--- config.mk ---
export PLATFORM = ihp-sg13g2
export DESIGN_NAME = wfq_req_arbiter
export DESIGN_NICKNAME = d
export VERILOG_FILES = /design/src/rtl/wfq_req_arbiter.sv
export SDC_FILE = /design/constraint.sdc
export NUM_CORES = 1
export LEC_CHECK = 0
export BUFFER_PORTS_ARGS = -buffer_cell sg13g2_buf_2
export CAP_MARGIN = 15
export CORE_ASPECT_RATIO = 0.7
export CORE_MARGIN = 24
export CORE_UTILIZATION = 37
export CTS_CLUSTER_SIZE = 5
export DETAILED_ROUTE_END_ITERATION = 12
export SETUP_SLACK_MARGIN = 0.02
export SKIP_CTS_REPAIR_TIMING = 1
export SLEW_MARGIN = 25
export SYNTH_ARGS = -nofsm -noshare
export SYNTH_HDL_FRONTEND = slang
export SYNTH_SLANG_ARGS = --single-unit
export TNS_END_PERCENT = 5
--- constraint.sdc ---
create_clock -name clk -period 5.4 [get_ports clk]
set_input_delay 0.27 -clock clk [delete_from_list [all_inputs] [get_ports clk]]
set_output_delay 0.27 -clock clk [all_outputs]
set_load 0.01 [all_outputs]
--- src/rtl/wfq_req_arbiter.sv ---
// rtl/wfq_req_arbiter.sv - round-robin front end sharing one WFQ rank engine between requesters
//
// Purpose:
//   Arbitrates NUM_REQ requesters onto a single WFQ rank-calculation engine
//   whose per-class read-modify-write spans ENGINE_LAT cycles. A class that
//   is still inside that read-modify-write window is never re-issued. Each
//   engine result is steered back to the requester that issued it, and the
//   most recent PIFO dequeue (overflow, round) is presented to the engine.
//   The engine takes its reset from the same rst as this block.
//
// Ports:
//   clk, rst                   clock, asynchronous active-high reset
//   req_valid / req_ready      per-requester handshake (ready is one-hot or zero)
//   req_class_id               packed class ids, requester i at slice i
//   req_div_quotient/remain    packed quotient / remainder per requester
//   eng_req_*                  registered request towards the engine
//   eng_last_pifo_*            last dequeued PIFO rank towards the engine
//   eng_resp_valid/data        result returning from the engine
//   deq_valid/overflow/round   PIFO dequeue event
//   resp_valid / resp_data     one-hot result strobe and result data
//   err_tag_mismatch           sticky: engine response did not line up with a tag

module wfq_req_arbiter #(
  parameter int NUM_REQ             = 4,
  parameter int REQ_IDX_WIDTH       = 2,
  parameter int CLASS_WIDTH         = 5,
  parameter int WEIGHT_WIDTH        = 16,
  parameter int PIFO_OVERFLOW_WIDTH = 1,
  parameter int PIFO_ROUND_WIDTH    = 18,
  parameter int RESULT_WIDTH        = 32,
  parameter int ENGINE_LAT          = 3
) (
  input  logic                                clk,
  input  logic                                rst,
  input  logic [NUM_REQ-1:0]                  req_valid,
  output logic [NUM_REQ-1:0]                  req_ready,
  input  logic [NUM_REQ*CLASS_WIDTH-1:0]      req_class_id,
  input  logic [NUM_REQ*WEIGHT_WIDTH-1:0]     req_div_quotient,
  input  logic [NUM_REQ*WEIGHT_WIDTH-1:0]     req_div_remain,
  output logic                                eng_req_valid,
  output logic [CLASS_WIDTH-1:0]              eng_req_class_id,
  output logic [WEIGHT_WIDTH-1:0]             eng_req_div_quotient,
  output logic [WEIGHT_WIDTH-1:0]             eng_req_div_remain,
  output logic                                eng_last_pifo_valid,
  output logic [PIFO_OVERFLOW_WIDTH-1:0]      eng_last_pifo_overflow,
  output logic [PIFO_ROUND_WIDTH-1:0]         eng_last_pifo_round,
  input  logic                                eng_resp_valid,
  input  logic [RESULT_WIDTH-1:0]             eng_resp_data,
  input  logic                                deq_valid,
  input  logic [PIFO_OVERFLOW_WIDTH-1:0]      deq_overflow,
  input  logic [PIFO_ROUND_WIDTH-1:0]         deq_round,
  output logic [NUM_REQ-1:0]                  resp_valid,
  output logic [RESULT_WIDTH-1:0]             resp_data,
  output logic                                err_tag_mismatch
);

  // A class written by the engine becomes readable again by its stage-1
  // lookup ENGINE_LAT-1 cycles after acceptance, so that is the hazard window.
  localparam int HZ = ENGINE_LAT - 1;
  localparam logic [REQ_IDX_WIDTH-1:0] LAST_IDX = REQ_IDX_WIDTH'(NUM_REQ - 1);

  // Unpacked views of the packed requester fields
  logic [CLASS_WIDTH-1:0]  cls [NUM_REQ];
  logic [WEIGHT_WIDTH-1:0] quo [NUM_REQ];
  logic [WEIGHT_WIDTH-1:0] rem [NUM_REQ];

  // Arbitration state
  logic [REQ_IDX_WIDTH-1:0] rr_ptr;
  logic [NUM_REQ-1:0]       hazard;
  logic [NUM_REQ-1:0]       elig;
  logic                     grant_any;
  logic [REQ_IDX_WIDTH-1:0] winner;

  // Hazard scoreboard: classes accepted in the last HZ cycles
  logic [HZ-1:0]            sb_vld;
  logic [CLASS_WIDTH-1:0]   sb_cls [HZ];

  // Requester index travelling with the issued request
  logic [REQ_IDX_WIDTH-1:0] issue_tag;
  logic [ENGINE_LAT-1:0]    tag_vld;
  logic [REQ_IDX_WIDTH-1:0] tag_idx [ENGINE_LAT];
  logic [NUM_REQ-1:0]       tail_onehot;
  logic                     tail_vld;

  always_comb begin
    for (int i = 0; i < NUM_REQ; i++) begin
      cls[i] = req_class_id[i*CLASS_WIDTH +: CLASS_WIDTH];
      quo[i] = req_div_quotient[i*WEIGHT_WIDTH +: WEIGHT_WIDTH];
      rem[i] = req_div_remain[i*WEIGHT_WIDTH +: WEIGHT_WIDTH];
    end
  end

  // A requester is eligible when valid and its class is outside the window.
  always_comb begin
    hazard = '0;
    for (int i = 0; i < NUM_REQ; i++) begin
      for (int s = 0; s < HZ; s++) begin
        if (sb_vld[s] && (sb_cls[s] == cls[i])) begin
          hazard[i] = 1'b1;
        end
      end
    end
    elig = req_valid & ~hazard;
  end

  // First eligible requester at or above the pointer, wrapping around.
  always_comb begin
    int idx;
    idx       = 0;
    grant_any = 1'b0;
    winner    = '0;
    for (int k = 0; k < NUM_REQ; k++) begin
      idx = int'(rr_ptr) + k;
      if (idx >= NUM_REQ) begin
        idx = idx - NUM_REQ;
      end
      if (!grant_any && elig[idx]) begin
        grant_any = 1'b1;
        winner    = idx[REQ_IDX_WIDTH-1:0];
      end
    end
  end

  // Ready is combinational and forced low while reset is asserted so that
  // every output reads zero as soon as rst rises.
  always_comb begin
    req_ready = '0;
    for (int i = 0; i < NUM_REQ; i++) begin
      req_ready[i] = grant_any && !rst && (winner == REQ_IDX_WIDTH'(i));
    end
  end

  assign tail_vld = tag_vld[ENGINE_LAT-1];

  always_comb begin
    tail_onehot = '0;
    for (int i = 0; i < NUM_REQ; i++) begin
      tail_onehot[i] = (tag_idx[ENGINE_LAT-1] == REQ_IDX_WIDTH'(i));
    end
  end

  always_ff @(posedge clk or posedge rst) begin
    if (rst) begin
      rr_ptr                 <= '0;
      eng_req_valid          <= 1'b0;
      eng_req_class_id       <= '0;
      eng_req_div_quotient   <= '0;
      eng_req_div_remain     <= '0;
      issue_tag              <= '0;
      sb_vld                 <= '0;
      for (int s = 0; s < HZ; s++) begin
        sb_cls[s] <= '0;
      end
      tag_vld                <= '0;
      for (int s = 0; s < ENGINE_LAT; s++) begin
        tag_idx[s] <= '0;
      end
      resp_valid             <= '0;
      resp_data              <= '0;
      err_tag_mismatch       <= 1'b0;
      eng_last_pifo_valid    <= 1'b0;
      eng_last_pifo_overflow <= '0;
      eng_last_pifo_round    <= '0;
    end else begin
      // Pointer moves past the winner; a skipped requester does not move it.
      if (grant_any) begin
        rr_ptr <= (winner == LAST_IDX) ? '0 : winner + REQ_IDX_WIDTH'(1);
      end

      // Issue register
      eng_req_valid <= grant_any;
      if (grant_any) begin
        eng_req_class_id     <= cls[winner];
        eng_req_div_quotient <= quo[winner];
        eng_req_div_remain   <= rem[winner];
        issue_tag            <= winner;
      end

      // Scoreboard shifts every cycle; empty slots carry valid=0.
      sb_vld[0] <= grant_any;
      sb_cls[0] <= cls[winner];
      for (int s = 1; s < HZ; s++) begin
        sb_vld[s] <= sb_vld[s-1];
        sb_cls[s] <= sb_cls[s-1];
      end

      // Tag pipe follows the engine pipe, ENGINE_LAT stages behind issue.
      tag_vld[0] <= eng_req_valid;
      tag_idx[0] <= issue_tag;
      for (int s = 1; s < ENGINE_LAT; s++) begin
        tag_vld[s] <= tag_vld[s-1];
        tag_idx[s] <= tag_idx[s-1];
      end

      // Responses without a matching tag are dropped and flagged.
      if (eng_resp_valid && tail_vld) begin
        resp_valid <= tail_onehot;
        resp_data  <= eng_resp_data;
      end else begin
        resp_valid <= '0;
      end
      if (eng_resp_valid != tail_vld) begin
        err_tag_mismatch <= 1'b1;
      end

      // Last-dequeue tracker, independent of issue
      if (deq_valid) begin
        eng_last_pifo_valid    <= 1'b1;
        eng_last_pifo_overflow <= deq_overflow;
        eng_last_pifo_round    <= deq_round;
      end
    end
  end

endmodule

### After elaboration in Yosys (flattened, before gate mapping)

Cells that the tools add are included.

* output and inout port bits: 99
* input bits: 207
* logic and storage cells: 120
* register bits after elaboration: 120

* magnitude comparators: 9
* bitwise gates (word level): 3
* mux-type cells: 43
* eq/ne operators: 15
* reductions and logical operators: 23
* $add $sub $neg: 8

Operators with widths (number)
* < comparator 32 x 4 -> 1 bit (second input constant): 4
* two-way mux 32 bit: 4
* binary-select mux 16 bit (select 2 bit): 2
* two-way mux 16 bit: 4
* == test 5 bit: 8
* two-way mux 1 bit: 20
* logical AND 1 bit: 17
* >= comparator 3 bit (second input constant): 4
* subtractor 3 x 3 -> 4 bit (second input constant): 3
* binary-select mux 5 bit (select 2 bit): 1
* two-way mux 2 bit: 5
* two-way mux 5 bit: 2
* binary-select mux 1 bit (select 2 bit): 4
* == test 2 bit (second input constant): 4
* adder 2 x 2 -> 3 bit (second input constant): 2
* bitwise AND 4 bit: 1
* == test 2 x 1 -> 1 bit (second input constant): 2
* logical NOT 1 bit: 4
* logical NOT 2 bit: 2
* two-way mux 4 bit: 1
* NOT 4 bit: 1
* subtractor 2 x 3 -> 4 bit (second input constant): 1
* adder 2 x 1 -> 3 bit (second input constant): 1
* >= comparator 2 x 3 -> 1 bit (second input constant): 1
* 3 further kinds: 3

### Depth between registers and ports, before layout

Gate-level depths: netlist of the first run.

* word-level depth: 23
* gate-level depth with buffers: 10
* mapped depth without buffers: 8

### Least setup slack after synthesis of the first run

No wires, ideal clock.

* path type: input to output
* from: in rst
* to: out req_ready[0]
* arrival time: 2452 ps
* buffers on the path: 0
* path slack: 2678 ps
* stages: 3
* data required time: 5130 ps
* cell sequence: inv_1 nand2_1 nor3_1

* word-level cells in the longest chain between the ends: 3

Ends and longest elaborated chain
* start: declaration: RTL line 34 `input logic rst,`
* logical NOT 1 bit (no source line)
* logical AND 1 bit (2 in series): RTL line 129 `req_ready[i] = grant_any && !rst && (winner == REQ_IDX_WIDTH'(i));`
* end: declaration: RTL line 36 `output logic [NUM_REQ-1:0] req_ready,`

No other way between the ends.

### Worst setup path in the final report of the first run

* from: reg sb_cls[1] (netlist name)
* to: out req_ready[0]

* word-level cells in the longest chain between the ends: 20
* elaborated cells between the ends (all ways): 43
* classes of those cells: eq/ne (4); mux (24); bitwise (2); reduce/logical (13)

Ends and longest elaborated chain
* start: declaration: RTL line 76 `logic [CLASS_WIDTH-1:0] sb_cls [HZ];`
* start signal: indexed assignment: RTL line 184 `sb_cls[s] <= sb_cls[s-1];`
* == test 5 bit: RTL line 98 `if (sb_vld[s] && (sb_cls[s] == cls[i])) begin`
* logical AND 1 bit: RTL line 98
* two-way mux 1 bit: RTL line 98
* NOT 4 bit *: RTL line 103 `elig = req_valid & ~hazard;`
* bitwise AND 4 bit *: RTL line 103
* binary-select mux 1 bit (select 2 bit): RTL line 117 `if (!grant_any && elig[idx]) begin`
* two-way mux 1 bit (implied by the code) (2 in series): RTL line 117
* two-way mux 1 bit: RTL line 117
* (+3 left out)
* logical NOT 1 bit: RTL line 117
* logical AND 1 bit: RTL line 117
* two-way mux 1 bit: RTL line 117
* logical NOT 1 bit: RTL line 117
* logical AND 1 bit: RTL line 117
* two-way mux 2 bit or two-way mux 1 bit (tied branches): RTL line 117
* logical NOT 2 bit or logical AND 1 bit (tied branches): RTL line 129
* logical AND 1 bit *: RTL line 129

Mark *: on every way between the ends. The rest lies on a longest branch, timed or not. The select of a mux whose other input is x is not followed.

==> results of run 1 <==
==> cells in the final DEF, fill, tap and decap left out, types with 7 or more instances in the layout <==
master	Yosys	routed
sg13g2_and2_1	9	9
sg13g2_inv_1	159	169
sg13g2_a21o_1	9	9
sg13g2_nor2_1	41	41
sg13g2_xor2_1	32	32
sg13g2_a221oi_1	43	43
sg13g2_buf_1	11	55
sg13g2_buf_2	5	305
sg13g2_buf_16	5	16
sg13g2_xnor2_1	9	9
sg13g2_dfrbpq_1	118	118
sg13g2_mux2_1	126	126
sg13g2_nor3_1	7	7
sg13g2_buf_8	2	33
==> per-layer routing <==
metal | vias up | track usage
Metal5 | - | 0
Metal4 | 2 | 0
Metal3 | 34 | 0.156
Metal2 | 2526 | 0.168
Metal1 | 2854 | -
==> metrics by stage <==
| stage | utilization | hold slack (ns) | instances |
|---|---|---|---|
| after detailed placement | 0.470 | 0.184 | 936 |
| after global placement | 0.470 | 0.184 | 936 |
| after floorplan | - | 0.184 | 607 |
| final | 0.521 | 0.0856 | 995 |
| after global routing | 0.521 | 0.0244 | 995 |
| after CTS | 0.521 | 0.0625 | 995 |
==> worst reg2reg max path, stage delays in order (launching register included) <==
cell,delay [ns]
sg13g2_dfrbpq_1,0.26
sg13g2_xor2_1,0.12
sg13g2_nor4_2,0.20
sg13g2_a221oi_1,0.18
sg13g2_mux2_1,0.16
sg13g2_a221oi_1,0.31
sg13g2_buf_1,0.27
sg13g2_buf_1,0.22
sg13g2_buf_1,0.22
sg13g2_buf_1,0.25
sg13g2_mux2_1,0.22
sg13g2_a221oi_1,0.16
==> cells by family (layout without fill, tap and decap cells) <==
kind of cell	Yosys count	after routing
xor gates and xnor gates	41	41
buffers and inverters	191	579
muxes	131	131
AOI/OAI and AO/OA	55	55
DFF	118	118
and+or+nand+nor	71	71
==> synth_stat cells <==
| cell | number | area (um2) |
|---|---|---|
| sg13g2_nor4_1 | 5 | 54.4 |
| sg13g2_buf_1 | 11 | 79.8 |
| sg13g2_nor4_2 | 3 | 65.3 |
| sg13g2_buf_2 | 5 | 45.4 |
| sg13g2_inv_2 | 1 | 7.26 |
| sg13g2_xor2_1 | 32 | 464 |
| sg13g2_a21o_1 | 9 | 114 |
| sg13g2_nor3_1 | 7 | 63.5 |
| sg13g2_or2_1 | 2 | 18.1 |
| sg13g2_xnor2_1 | 9 | 131 |
| sg13g2_inv_1 | 159 | 865 |
| sg13g2_and4_1 | 2 | 29.0 |
| sg13g2_buf_4 | 8 | 116 |
| sg13g2_dfrbpq_1 | 118 | 5780 |
| sg13g2_o21ai_1 | 2 | 18.1 |
| sg13g2_a221oi_1 | 43 | 624 |
| sg13g2_buf_16 | 5 | 227 |
| sg13g2_buf_8 | 2 | 47.2 |
| sg13g2_a21oi_1 | 1 | 9.07 |
| sg13g2_mux4_1 | 5 | 191 |
| sg13g2_mux2_1 | 126 | 2290 |
| sg13g2_nor2_1 | 41 | 298 |
| sg13g2_and2_1 | 9 | 81.6 |
| sg13g2_nand2_1 | 2 | 14.5 |
==> sequential cells by signal, summed over array words and instances, names as in the netlist, 2 cells and up <==
| name | cells |
|---|---|
| eng_req_div_remain | 16 |
| eng_req_div_quotient | 16 |
| issue_tag | 2 |
| eng_last_pifo_round | 18 |
| resp_valid | 4 |
| tag_vld | 3 |
| eng_req_class_id | 5 |
| resp_data | 32 |
| tag_idx | 6 |
| rr_ptr | 2 |
| sb_cls | 10 |
==> power by group through the flow <==
stage / combinational (W) / clock [W] / sequential (W)
global route: 0.00119 / 0.00130 / 0.00169
finish: 0.00109 / 0.00123 / 0.00166
CTS: 0.00110 / 0.00125 / 0.00167
global placement: 0.00110 / 0 / 0.00167
floorplan: 0.000792 / 0 / 0.00169
detailed placement: 0.00110 / 0 / 0.00167
==> final cells by class <==
class	count	area [um2]
clock inverters	10	54.4
flip-flops and latches	118	5780
inverters	160	873
fillers	1702	14600
multi-input cells	298	4460
repair buffers	360	3170
clock buffers	49	1500
==> final timing paths <==
path                                                        to  cells past startpoint
min in group asynchronous   eng_req_div_remain[10]$_DFFE_PP0P_                      2
hold reg to reg                           tag_vld[2]$_DFF_PP0_                      0
max in group asynchronous  eng_req_div_quotient[7]$_DFFE_PP0P_                      7
setup / recovery                                  req_ready[0]                     10
hold / removal              eng_last_pifo_round[8]$_DFFE_PP0P_                      2
setup reg to reg           eng_req_div_quotient[3]$_DFFE_PP0P_                     11
==> impl_summary.txt, run 1 <==
----------------------------------------------------
[Status]
  Outcome ... complete, but fails checks
  Violations in the final reports ... max-fanout violations

[Clock tree]
  Clock input transition at the sequential cells of the worst setup and hold paths ... 0.02 ns
  Clock buffers created by TritonCTS ... between 40 and 50
  TritonCTS clock tree ... done
  CTS max path bufs ... 3
  Clock insertion delay at the later pin of the skew report ... roughly 0.37 ns
  Number of H-tree levels ... 5
  CTS Sinks ... about 120
  CTS root buffer ... sg13g2_buf_8

[Route]
  Uppermost signal routing layer after detailed routing ... Metal5
  Routed len/inst ... 31.9 um
  Initial DRC Count ... slightly below 200
  Metal4 routed wirelength ... roughly 110 um
  Number of antenna-violating nets in the routed design ... 0
  Via count ... approximately 5400
  Aggregate routed wire length ... ~32000 um
  Routed Metal2 length ... about 15000 um
  Routed length on Metal3 ... 16900 um
  Post-route DRC violation count ... 0
  Via-to-Cell Ratio ... between 5 and 6
  Router iterations before antenna repair ... 4

[Setup path]
  R2R Setup Slk ... 2.67 ns
  Setup crit start kind ... flip-flop
  Highest fanout seen on the critical path ... 8
  Kind of cell adding the most delay to the critical path ... buffers and inverters
  Origin of the critical flop-to-flop path ... sb_cls[1]$_DFF_PP0_
  CP dominant cell by count ... sg13g2_buf_1
  Critical Path End Type ... primary output
  Buffers and inverters on the worst path ... 4
  Critical setup path kind ... flip-flop to primary output
  Startpoint of the most critical setup path ... sb_cls[1]$_DFF_PP0_
  Chain of cells forming the critical path ... xor2_1 -> nor4_2 -> a221oi_1 -> mux2_1 -> a221oi_1 -> buf_1 -> buf_1 -> buf_1 -> nor3_1 -> buf_2
  Critical Path Slowest Stage Cell ... sg13g2_a221oi_1
  Crit path DAT ... around 2.5 ns
  Required time at the endpoint of the critical path ... between 5 and 6 ns
  Maximum cell stage delay along the critical path ... between 0.3 and 0.4 ns

[Synth]
  Gate count of the mapped netlist ... 607
  Fraction of synthesized area in multiplexers ... 0.213
  Compound-gate portion of the synthesized area ... 0.0658
  Sequential-to-total area share from yosys stat ... 0.497
  Post-synthesis cell area ... about 12000 um2
  Yosys Warn Count ... 1
  Seq cells post-synth ... around 120
  Area share of xor/xnor cells in the synthesized design ... 0.0512
  Synthesized area per cell ... about 19 um2
  Simple logic cell fraction of the synthesized area ... 0.0537
  Nets in the synthesized netlist ... roughly 810
  Library cells used by synthesis ... 24
  Main combinational cell family by area after synthesis ... multiplexers

[Timing]
  Relative max-transition margin ... 0.812
  Final setup vio count ... 0
  Worst-case setup margin in the final layout ... about 2.7 ns
  Sum Neg Setup Slack ... 0 ns
  Worst Clk Skew ... approximately 0.011 ns
  Worst Tran Pin Value ... between 0.4 and 0.5 ns
  Post-layout min period ... 2.73 ns
  Max-fanout violation count ... 1
  Hold violation count in the final report ... 0
  Fmax ... about 370 MHz
  Setup repair after global routing missed its margin ... no
  Count of pins over their slew limit ... 0
  Ratio of final minimum period to clock period ... 0.505

[Power and ir drop]
  Net switching component of the power ... about 0.00098 W
  PD cells ... about 250 nW/um2
  Share of total power consumed by net switching ... 0.246
  Combinational fraction of design power ... 0.274
  Internal power of the cells ... about 0.0030 W
  Part of the total power dissipated in the clock network ... 0.309
  Static leakage ... about 1000 nW
  Max VDD drop ... about 2400 uV
  Part of the total power dissipated in sequential elements ... 0.417
  Power consumption ... roughly 0.004 W

[Floorplan]
  Well Taps ... 0
  Height of the die ... between 150 and 200 um
  FP Rows ... 38
  Core area ... between 30000 and 40000 um2
  Overall die area ... approximately 51000 um2
  Effective utilization at floorplan ... 0.383
  Floorplan die width ... approximately 260 um
  Top-level port count ... roughly 310

[Place]
  Detailed-placement wirelength estimate ... between 20000 and 30000 um
  Worst Setup Slack post-DPL ... between 2 and 3 ns
  Placed instance area ... about 14000 um2
  Weighted congestion at the end of routability-driven global placement ... about 0.6
  Port Buf Inserts ... about 310

[Layout]
  Final cell area excluding filler cells ... roughly 16000 um2
  Antenna Cells ... 0
  Signed area change from the synthesized netlist to the final layout ... 36.2%
  Nets ... 1194
  Fraction of layout instances using a drive strength above 1 ... 0.360

[Job]
  Maximum Capacitance Violations ... 0

[Global routing]
  Via count of the first global-routing pass ... 6216
  Overall routing resource usage ... 0.0810
  Total congestion overflow ... 0
  Initial antenna violation count ... 0
  Maximum number of pins on one net before global-route repair ... 17
  Wire length of the first global-routing pass ... around 46000 um

[Min path]
  Startpoint of the most critical hold path ... deq_round[8]
  Worst hold path class ... input pin to flip-flop

----------------------------------------------------
(Power assumes the default switching activity.)
==> inputs of run 2 (changes only) <==
- ABC_AREA: not set -> 1
- PLACE_DENSITY: not set -> 0.66
- clock period: 5.4 -> 2.2 ns (I/O delays scaled with it)
==> run 2 against run 1 <==
Compared with the run above: clock skew decreased by 0.0050 ns; synthesized cell count grew 16%; largest power group is now combinational cells; flip-flop and latch count unchanged; utilization up 3.0 points; synthesized area up 4.3%; largest cell class unchanged; non-clock buffer count grew 91; the run still ends with max-fanout violations unresolved; final cell count grew 18%.
==> impl_summary.txt, run 2 <==
----------------------------------------------------
[Min path]
  Hold-critical path depth ... 5 (+3)
  Worst hold path class ... input pin to flip-flop

[Timing]
  Setup repair after global routing missed its margin ... yes
  Count of pins over their slew limit ... 0 (unchanged)
  Worst Clk Skew ... 0.00557 ns (-0.00497 ns)
  Max-fanout violation count ... 1 (unchanged)
  Post-layout min period ... approximately 2.0 ns
  Final setup vio count ... 0 (unchanged)
  Ratio of final minimum period to clock period ... 0.915
  Fmax ... 497 MHz
  Hold violation count in the final report ... 0 (unchanged)
  Relative max-transition margin ... 0.904 (+0.0916)
  Worst-case setup margin in the final layout ... 0.186 ns (-2.49 ns)
  Worst Tran Pin Value ... 0.241 ns (-0.230 ns)

[Layout]
  Fraction of layout instances using a drive strength above 1 ... 0.446 (+0.0861)
  Signed area change from the synthesized netlist to the final layout ... 44.6%
  Most frequent cells in the layout ... 315 x sg13g2_buf_2, 108 x sg13g2_nand3_1, 107 x sg13g2_dfrbpq_1
  Commonest non-fill, non-tap cell in the layout ... sg13g2_buf_2
  Max reg flops ... 32 (unchanged)
  Top register by number of flip-flops ... resp_data
  Leading registers by flop count ... resp_data x32, eng_last_pifo_round x18
  Filler-free cell count of the finished design ... 1173 (+18%)
  Nets ... 1372 (+15%)
  Antenna Cells ... 0 (unchanged)

[Synth]
  Simple logic cell fraction of the synthesized area ... 0.299 (+0.245)
  Synthesized area per cell ... 17.2 um2 (-10%)
  Leading register cell type out of synthesis ... sg13g2_dfrbpq_1
  Post-synthesis cell area ... 12100 um2 (+4.3%)
  Dominant cell type by area after synthesis ... sg13g2_dfrbpq_1
  Fraction of synthesized area in multiplexers ... 0.0763 (-0.137)
  Library cell with the highest instance count after synthesis ... sg13g2_dfrbpq_1
  Yosys Warn Count ... 1 (unchanged)
  Area share of the largest cell type after synthesis ... 0.477 (-0.0203)
  Main combinational cell family by area after synthesis ... simple AND/OR/NAND/NOR gates
  Area share of xor/xnor cells in the synthesized design ... 0.0371 (-0.0141)
  Gate count of the mapped netlist ... 705 (+16%)
  Commonest cells post-synth ... 118 x sg13g2_dfrbpq_1, 108 x sg13g2_nand3_1, 71 x sg13g2_nand2_1
  Library cells used by synthesis ... 28 (+17%)
  Compound-gate portion of the synthesized area ... 0.0434 (-0.0224)
  Sequential-to-total area share from yosys stat ... 0.477 (-0.0203)
  Seq cells post-synth ... 118 (unchanged)
  Largest cells by area after synthesis ... sg13g2_dfrbpq_1 48%, sg13g2_nand3_1 8.1%, sg13g2_mux2_1 7.6%, sg13g2_nand2_1 4.2%, sg13g2_nand2_2 4.2%
  Nets in the synthesized netlist ... 912 (+12%)

[Place]
  Worst Setup Slack post-DPL ... 0.166 ns (-2.42 ns)
  Number of cells after detailed placement ... 1051 (+12%)
  Weighted congestion at the end of routability-driven global placement ... 0.648 (+4.9%)
  Port Buf Inserts ... 305 (unchanged)
  Detailed-placement wirelength estimate ... 29200 um (+11%)

[Floorplan]
  Overall die area ... 52700 um2 (+3.3%)
  Well Taps ... 0 (unchanged)
  Effective utilization at floorplan ... 0.381 (-0.00171)
  Height of the die ... 199 um (+1.6%)
  Floorplan die width ... 264 um (+1.7%)
  Top-level port count ... 306 (unchanged)
  FP Rows ... 39 (+2.6%)
  Core area ... 31800 um2 (+4.7%)

[Route]
  Aggregate routed wire length ... 36800 um (+16%)
  Via count ... 6251 (+15%)
  Routed len/inst ... 31.4 um (-1.6%)
  Routed Metal2 length ... 18200 um (+24%)
  Number of antenna-violating nets in the routed design ... 0 (unchanged)
  Post-route DRC violation count ... 0 (unchanged)
  Router iterations before antenna repair ... 4 (unchanged)
  Routed length on Metal3 ... 18100 um (+7.2%)
  Initial DRC Count ... 242 (+25%)
  Metal4 routed wirelength ... 449 um (+300%)
  Via-to-Cell Ratio ... 5.33 (-2.1%)

[Clock tree]
  CTS root buffer ... sg13g2_buf_8
  TritonCTS clock tree ... done
  CTS Sinks ... 118 (unchanged)
  Clock input transition at the sequential cells of the worst setup and hold paths ... 0.02 ns (about the same)
  Number of H-tree levels ... 5 (unchanged)
  Clock buffers created by TritonCTS ... 49 (unchanged)
  Clock insertion delay at the later pin of the skew report ... 0.37 ns (about the same)
  CTS max path bufs ... 3 (unchanged)

[Setup path]
  Critical Path End Type ... primary output
  Setup crit start kind ... flip-flop
  Path length in cells of the critical path ... 16 (+6)
  Critical setup path kind ... flip-flop to primary output
  Kind of cell adding the most delay to the critical path ... simple AND/OR/NAND/NOR gates
  Critical Path Slowest Stage Cell ... sg13g2_dfrbpq_2
  Chain of cells forming the critical path ... xnor2_1 -> nand2_2 -> nor2_2 -> a21oi_2 -> nand3_1 -> nand2_2 -> nor2_2 -> nor2_1 -> nand2_1 -> nand3_1 -> nand2_2 -> buf_4 -> buf_4 -> buf_4 -> nor3_1 -> buf_2
  Required time at the endpoint of the critical path ... 2.09 ns (-3.04 ns)
  Buffers and inverters on the worst path ... 4 (unchanged)
  Maximum cell stage delay along the critical path ... 0.21 ns (-0.10 ns)
  Worst R2R Path Depth ... 20 (+9)
  Crit path DAT ... 1.90 ns (-0.56 ns)
  Highest fanout seen on the critical path ... 7 (-1)

[Power and ir drop]
  Static leakage ... 1050 nW (+1.5%)
  PD cells ... 777 nW/um2 (+210%)
  Max VDD drop ... 13000 uV (+440%)

[Global routing]
  Maximum number of pins on one net before global-route repair ... 17 (unchanged)
  Via count of the first global-routing pass ... 6648 (+6.9%)
  Wire length of the first global-routing pass ... 50000 um (+8.1%)
  Initial antenna violation count ... 0 (unchanged)
  Overall routing resource usage ... 0.0861 (+0.00513)
  Total congestion overflow ... 0 (unchanged)

[Job]
  Maximum Capacitance Violations ... 0 (unchanged)

[Status]
  Violations in the final reports ... max-fanout violations
  Outcome ... complete, but fails checks

----------------------------------------------------
[run 2: changes by cell type in the layout (fill, tap and decap cells not counted), sizes merged, moves of 13 or more]
cell,before,now
nor2,41,90
buf,409,443
nand2,2,118
a221oi,43,0
mux2,126,51
nand3,0,108
nor2b,0,40
inv,170,29
a21oi,1,42
nand2b,0,13
dlygate4sd3,0,57
xor2,32,16
[run 2: per-stage QoR]
| step | area, um2 | TNS [ns] | hold slack, ns | total power (W) | utilization |
|---|---|---|---|---|---|
| floorplan | 12100 | 0 | 0.184 | 0.00904 | - |
| global placement | 14900 | 0 | 0.185 | 0.0102 | 0.467 |
| detailed placement | 14900 | 0 | 0.186 | 0.0103 | 0.467 |
| CTS | 16400 | -0.387 | -0.110 | 0.0134 | 0.516 |
| global route | 17500 | 0 | 0.00497 | 0.0145 | 0.550 |
| finish | 17500 | 0 | 0.0154 | 0.0136 | 0.550 |
[run 2: worst register-to-register path: cells and delay by family (launching register included)]
| family | cells | stage delay, ns |
|---|---|---|
| buffers and inverters | 4 | 0.45 |
| XOR/XNOR | 1 | 0.11 |
| flip-flops | 1 | 0.21 |
| AO/OA/AOI/OAI | 1 | 0.12 |
| AND/OR/NAND/NOR | 14 | 0.97 |
[run 2: path summary, 6_finish.rpt]
path                                 startpoint                                   end  slack [ns]
hold reg to reg            tag_idx[3]$_DFF_PP0_                  tag_idx[1]$_DFF_PP0_        0.19
setup reg to reg            sb_cls[4]$_DFF_PP0_   eng_req_div_quotient[1]$_DFFE_PP0P_        0.19
max in group asynchronous                   rst              resp_data[2]$_DFFE_PP0P_        1.45
min in group asynchronous                   rst  eng_req_div_quotient[11]$_DFFE_PP0P_        0.06
hold / removal               req_div_remain[52]     eng_req_div_remain[4]$_DFFE_PP0P_        0.02
setup / recovery            sb_cls[4]$_DFF_PP0_                          req_ready[1]        0.19
[run 2: power by group]
| group | total, W | switching (W) | internal [W] |
|---|---|---|---|
| registers | 0.00453 | 0.000340 | 0.00419 |
| clock network | 0.00303 | 0.000868 | 0.00216 |
| logic | 0.00606 | 0.00337 | 0.00269 |
[run 2: routing by layer]
metal | vias to the layer above | share of wire | global-route usage
Metal1 | 3359 | - | -
Metal5 | - | 0 | 0
Metal2 | 2829 | 0.50 | 0.183
Metal4 | 0 | 0.012 | 0.00175
Metal3 | 63 | 0.49 | 0.161
[run 2: layout make-up]
| cell class | instances | area, um2 |
|---|---|---|
| inverter | 19 | 118 |
| timing repair buffer | 451 | 4490 |
| clock buffer | 49 | 1500 |
| multi-input combinational | 526 | 5560 |
| fill | 1761 | 14300 |
| clock inverter | 10 | 54.4 |
| sequential | 118 | 5800 |
[run 2: cell families after synthesis]
kind of cell	Yosys count
simple gates	394
flops	118
mux	51
xor+xnor	31
compound gates	50
buf+inv	61
==> inputs of run 3 (changes only) <==
- MAX_ROUTING_LAYER: not set -> Metal4
- TNS_END_PERCENT: 5 -> 20
==> run 3 against run 2 <==
Compared with the run above: the flow still finishes with violations (max-fanout violations); utilization is essentially flat; global-route usage up 3.3 points; sequential share of layout area about the same; non-clock buffer count unchanged; first-iteration DRC count decreased by 10%; cell area is essentially flat; sequential power hardly changed; clock-buffer cell count is the same; largest cell class unchanged; highest routed layer unchanged.
==> impl_summary.txt, run 3 (synthesis gave the netlist of run 2 again) <==
----------------------------------------------------
[Status]
  Outcome ... complete, but fails checks
  Violations in the final reports ... max-fanout violations

[Global routing]
  Total congestion overflow ... 0 (unchanged)
  Via count of the first global-routing pass ... 6704 (+0.84%)
  Initial antenna violation count ... 0 (unchanged)
  Wire length of the first global-routing pass ... 50100 um (+0.22%)
  Overall routing resource usage ... 0.119 (+0.0332)
  Maximum number of pins on one net before global-route repair ... 17 (unchanged)

[Layout]
  Final Util ... 0.550 (about the same)
  Max reg flops ... 32 (unchanged)
  Signed area change from the synthesized netlist to the final layout ... 44.5% (about the same)
  Most frequent cells in the layout ... 313 x sg13g2_buf_2, 108 x sg13g2_nand3_1, 107 x sg13g2_dfrbpq_1
  Nets ... 1372 (unchanged)
  Top register by number of flip-flops ... resp_data
  Fill cell instance count of the final layout ... 1760 (-0.057%)
  Final cell area excluding filler cells ... 17500 um2 (about the same)
  Commonest non-fill, non-tap cell in the layout ... sg13g2_buf_2
  Leading registers by flop count ... resp_data x32, eng_last_pifo_round x18
  Fraction of layout instances using a drive strength above 1 ... 0.443 (-0.00256)
  Antenna Cells ... 0 (unchanged)

[Floorplan]
  Core area ... 31800 um2 (unchanged)
  Floorplan die width ... 264 um (unchanged)
  Top-level port count ... 306 (unchanged)
  Overall die area ... 52700 um2 (unchanged)
  Effective utilization at floorplan ... 0.381 (unchanged)
  Height of the die ... 199 um (unchanged)
  FP Rows ... 39 (unchanged)
  Well Taps ... 0 (unchanged)

[Route]
  Aggregate routed wire length ... 36800 um (about the same)
  Number of antenna-violating nets in the routed design ... 0 (unchanged)
  Post-route DRC violation count ... 0 (unchanged)
  Router iterations before antenna repair ... 4 (unchanged)
  Initial DRC Count ... 217 (-10%)
  Routed len/inst ... 31.3 um (about the same)
  Via count ... 6274 (+0.37%)
  Via-to-Cell Ratio ... 5.35 (+0.37%)

[Setup path]
  Crit path DAT ... 2.30 ns (+0.40 ns)
  Buffers and inverters on the worst path ... 4 (unchanged)
  Maximum cell stage delay along the critical path ... 0.26 ns (+0.05 ns)
  Critical Path End Type ... flip-flop
  Chain of cells forming the critical path ... inv_1 -> a21oi_1 -> nand2_1 -> nor2_2 -> a21oi_2 -> nand3_1 -> nand2_2 -> nor2_2 -> nand4_1 -> buf_1 -> nand3_1 -> buf_1 -> buf_1 -> nand3_1 -> nand3_1 -> nor2b_1 -> nor2_2
  Critical Path Slowest Stage Cell ... sg13g2_buf_1
  Highest fanout seen on the critical path ... 8 (+1)
  CP dominant cell by count ... sg13g2_nand3_1
  Kind of cell adding the most delay to the critical path ... simple AND/OR/NAND/NOR gates
  Critical setup path kind ... flip-flop to flip-flop
  Required time at the endpoint of the critical path ... 2.44 ns (+0.35 ns)
  Setup crit start kind ... flip-flop

[Power and ir drop]
  PD cells ... 778 nW/um2 (+0.12%)
  Static leakage ... 1050 nW (about the same)
  Max VDD drop ... 13000 uV (+0.16%)

[Timing]
  Worst-case hold slack ... 0.0156 ns (+0.000137 ns)
  Count of pins over their slew limit ... 0 (unchanged)
  Final setup vio count ... 0 (unchanged)
  Relative max-transition margin ... 0.899 (-0.00524)
  Fmax ... 486 MHz (-2.0%)
  Worst Clk Skew ... 0.00649 ns (+0.000917 ns)
  Setup repair after global routing missed its margin ... yes
  Max-fanout violation count ... 1 (unchanged)
  Worst Tran Pin Value ... 0.254 ns (+0.0131 ns)
  Post-layout min period ... 2.06 ns (+0.0417 ns)
  Hold violation count in the final report ... 0 (unchanged)
  Ratio of final minimum period to clock period ... 0.934 (+0.0190)

[Clock tree]
  CTS max path bufs ... 3 (unchanged)
  Number of H-tree levels ... 5 (unchanged)
  Clock input transition at the sequential cells of the worst setup and hold paths ... 0.02 ns (about the same)
  Clock buffers created by TritonCTS ... 49 (unchanged)
  CTS Sinks ... 118 (unchanged)
  Clock insertion delay at the later pin of the skew report ... 0.37 ns (about the same)
  CTS root buffer ... sg13g2_buf_8
  TritonCTS clock tree ... done

[Place]
  Placed instance area ... 14900 um2 (unchanged)
  Weighted congestion at the end of routability-driven global placement ... 0.819 (+26%)
  Detailed-placement wirelength estimate ... 29200 um (unchanged)
  Port Buf Inserts ... 305 (unchanged)

[Min path]
  Worst hold path class ... input pin to flip-flop

[Job]
  Maximum Capacitance Violations ... 0 (unchanged)

----------------------------------------------------
-- run 3: cell count changes in the layout (fill, tap and decap cells not counted) --
cell	change
sg13g2_nor3_1	+1
sg13g2_inv_2	-1
sg13g2_buf_1	+1
sg13g2_buf_4	+1
sg13g2_buf_2	-2
sg13g2_nor3_2	-1
sg13g2_inv_1	+1
-- run 3: worst paths after layout --
| check | from | endpoint | slack, ns | cells after the start |
|---|---|---|---|---|
| min in group asynchronous | rst | eng_req_div_quotient[11]$_DFFE_PP0P_ | 0.06 | 2 |
| min | req_div_remain[52] | eng_req_div_remain[4]$_DFFE_PP0P_ | 0.02 | 5 |
| max in group asynchronous | rst | resp_data[2]$_DFFE_PP0P_ | 1.45 | 5 |
| max reg2reg | sb_cls[3]$_DFF_PP0_ | eng_req_div_quotient[0]$_DFFE_PP0P_ | 0.14 | 17 |
| min reg2reg | tag_idx[2]$_DFF_PP0_ | tag_idx[0]$_DFF_PP0_ | 0.19 | 0 |
| max | sb_cls[3]$_DFF_PP0_ | eng_req_div_quotient[0]$_DFFE_PP0P_ | 0.14 | 17 |
-- run 3: stage by stage --
step	cells	worst slack, ns	power, W	TNS (ns)
final	1173	0.144	0.0136	0
after global routing	1173	-0.00969	0.0145	-0.0191
after CTS	1110	-0.133	0.0134	-0.387
after detailed placement	1051	0.166	0.0103	0
after global placement	1051	0.214	0.0102	0
after floorplan	705	0.632	0.00904	0
-- run 3: cell type report --
class	count	area, um2	area share
clock buffers	49	1500	0.0858
clock inverters	10	54.4	0.00311
inverters	19	116	0.00663
multi-input cells	526	5560	0.317
flip-flops and latches	118	5800	0.331
repair buffers	451	4490	0.256
-- run 3: report_power, final --
| group | internal (W) | switching (W) |
|---|---|---|
| Sequential | 0.00419 | 0.000337 |
| Combinational | 0.00269 | 0.00339 |
| Clock | 0.00216 | 0.000865 |
-- run 3: layer usage --
metal   track usage  routed length (um)
Metal3        0.162               18200
Metal4      0.00175                 443
Metal5            -                   0
Metal2        0.183               18200
-- run 3: worst reg2reg max path, delay by kind of cell, from the launching register on --
| kind | cells | stage delay [ns] |
|---|---|---|
| and+or+nand+nor | 11 | 0.85 |
| DFF | 1 | 0.21 |
| buffers and inverters | 4 | 0.67 |
| AOI/OAI and AO/OA | 2 | 0.18 |
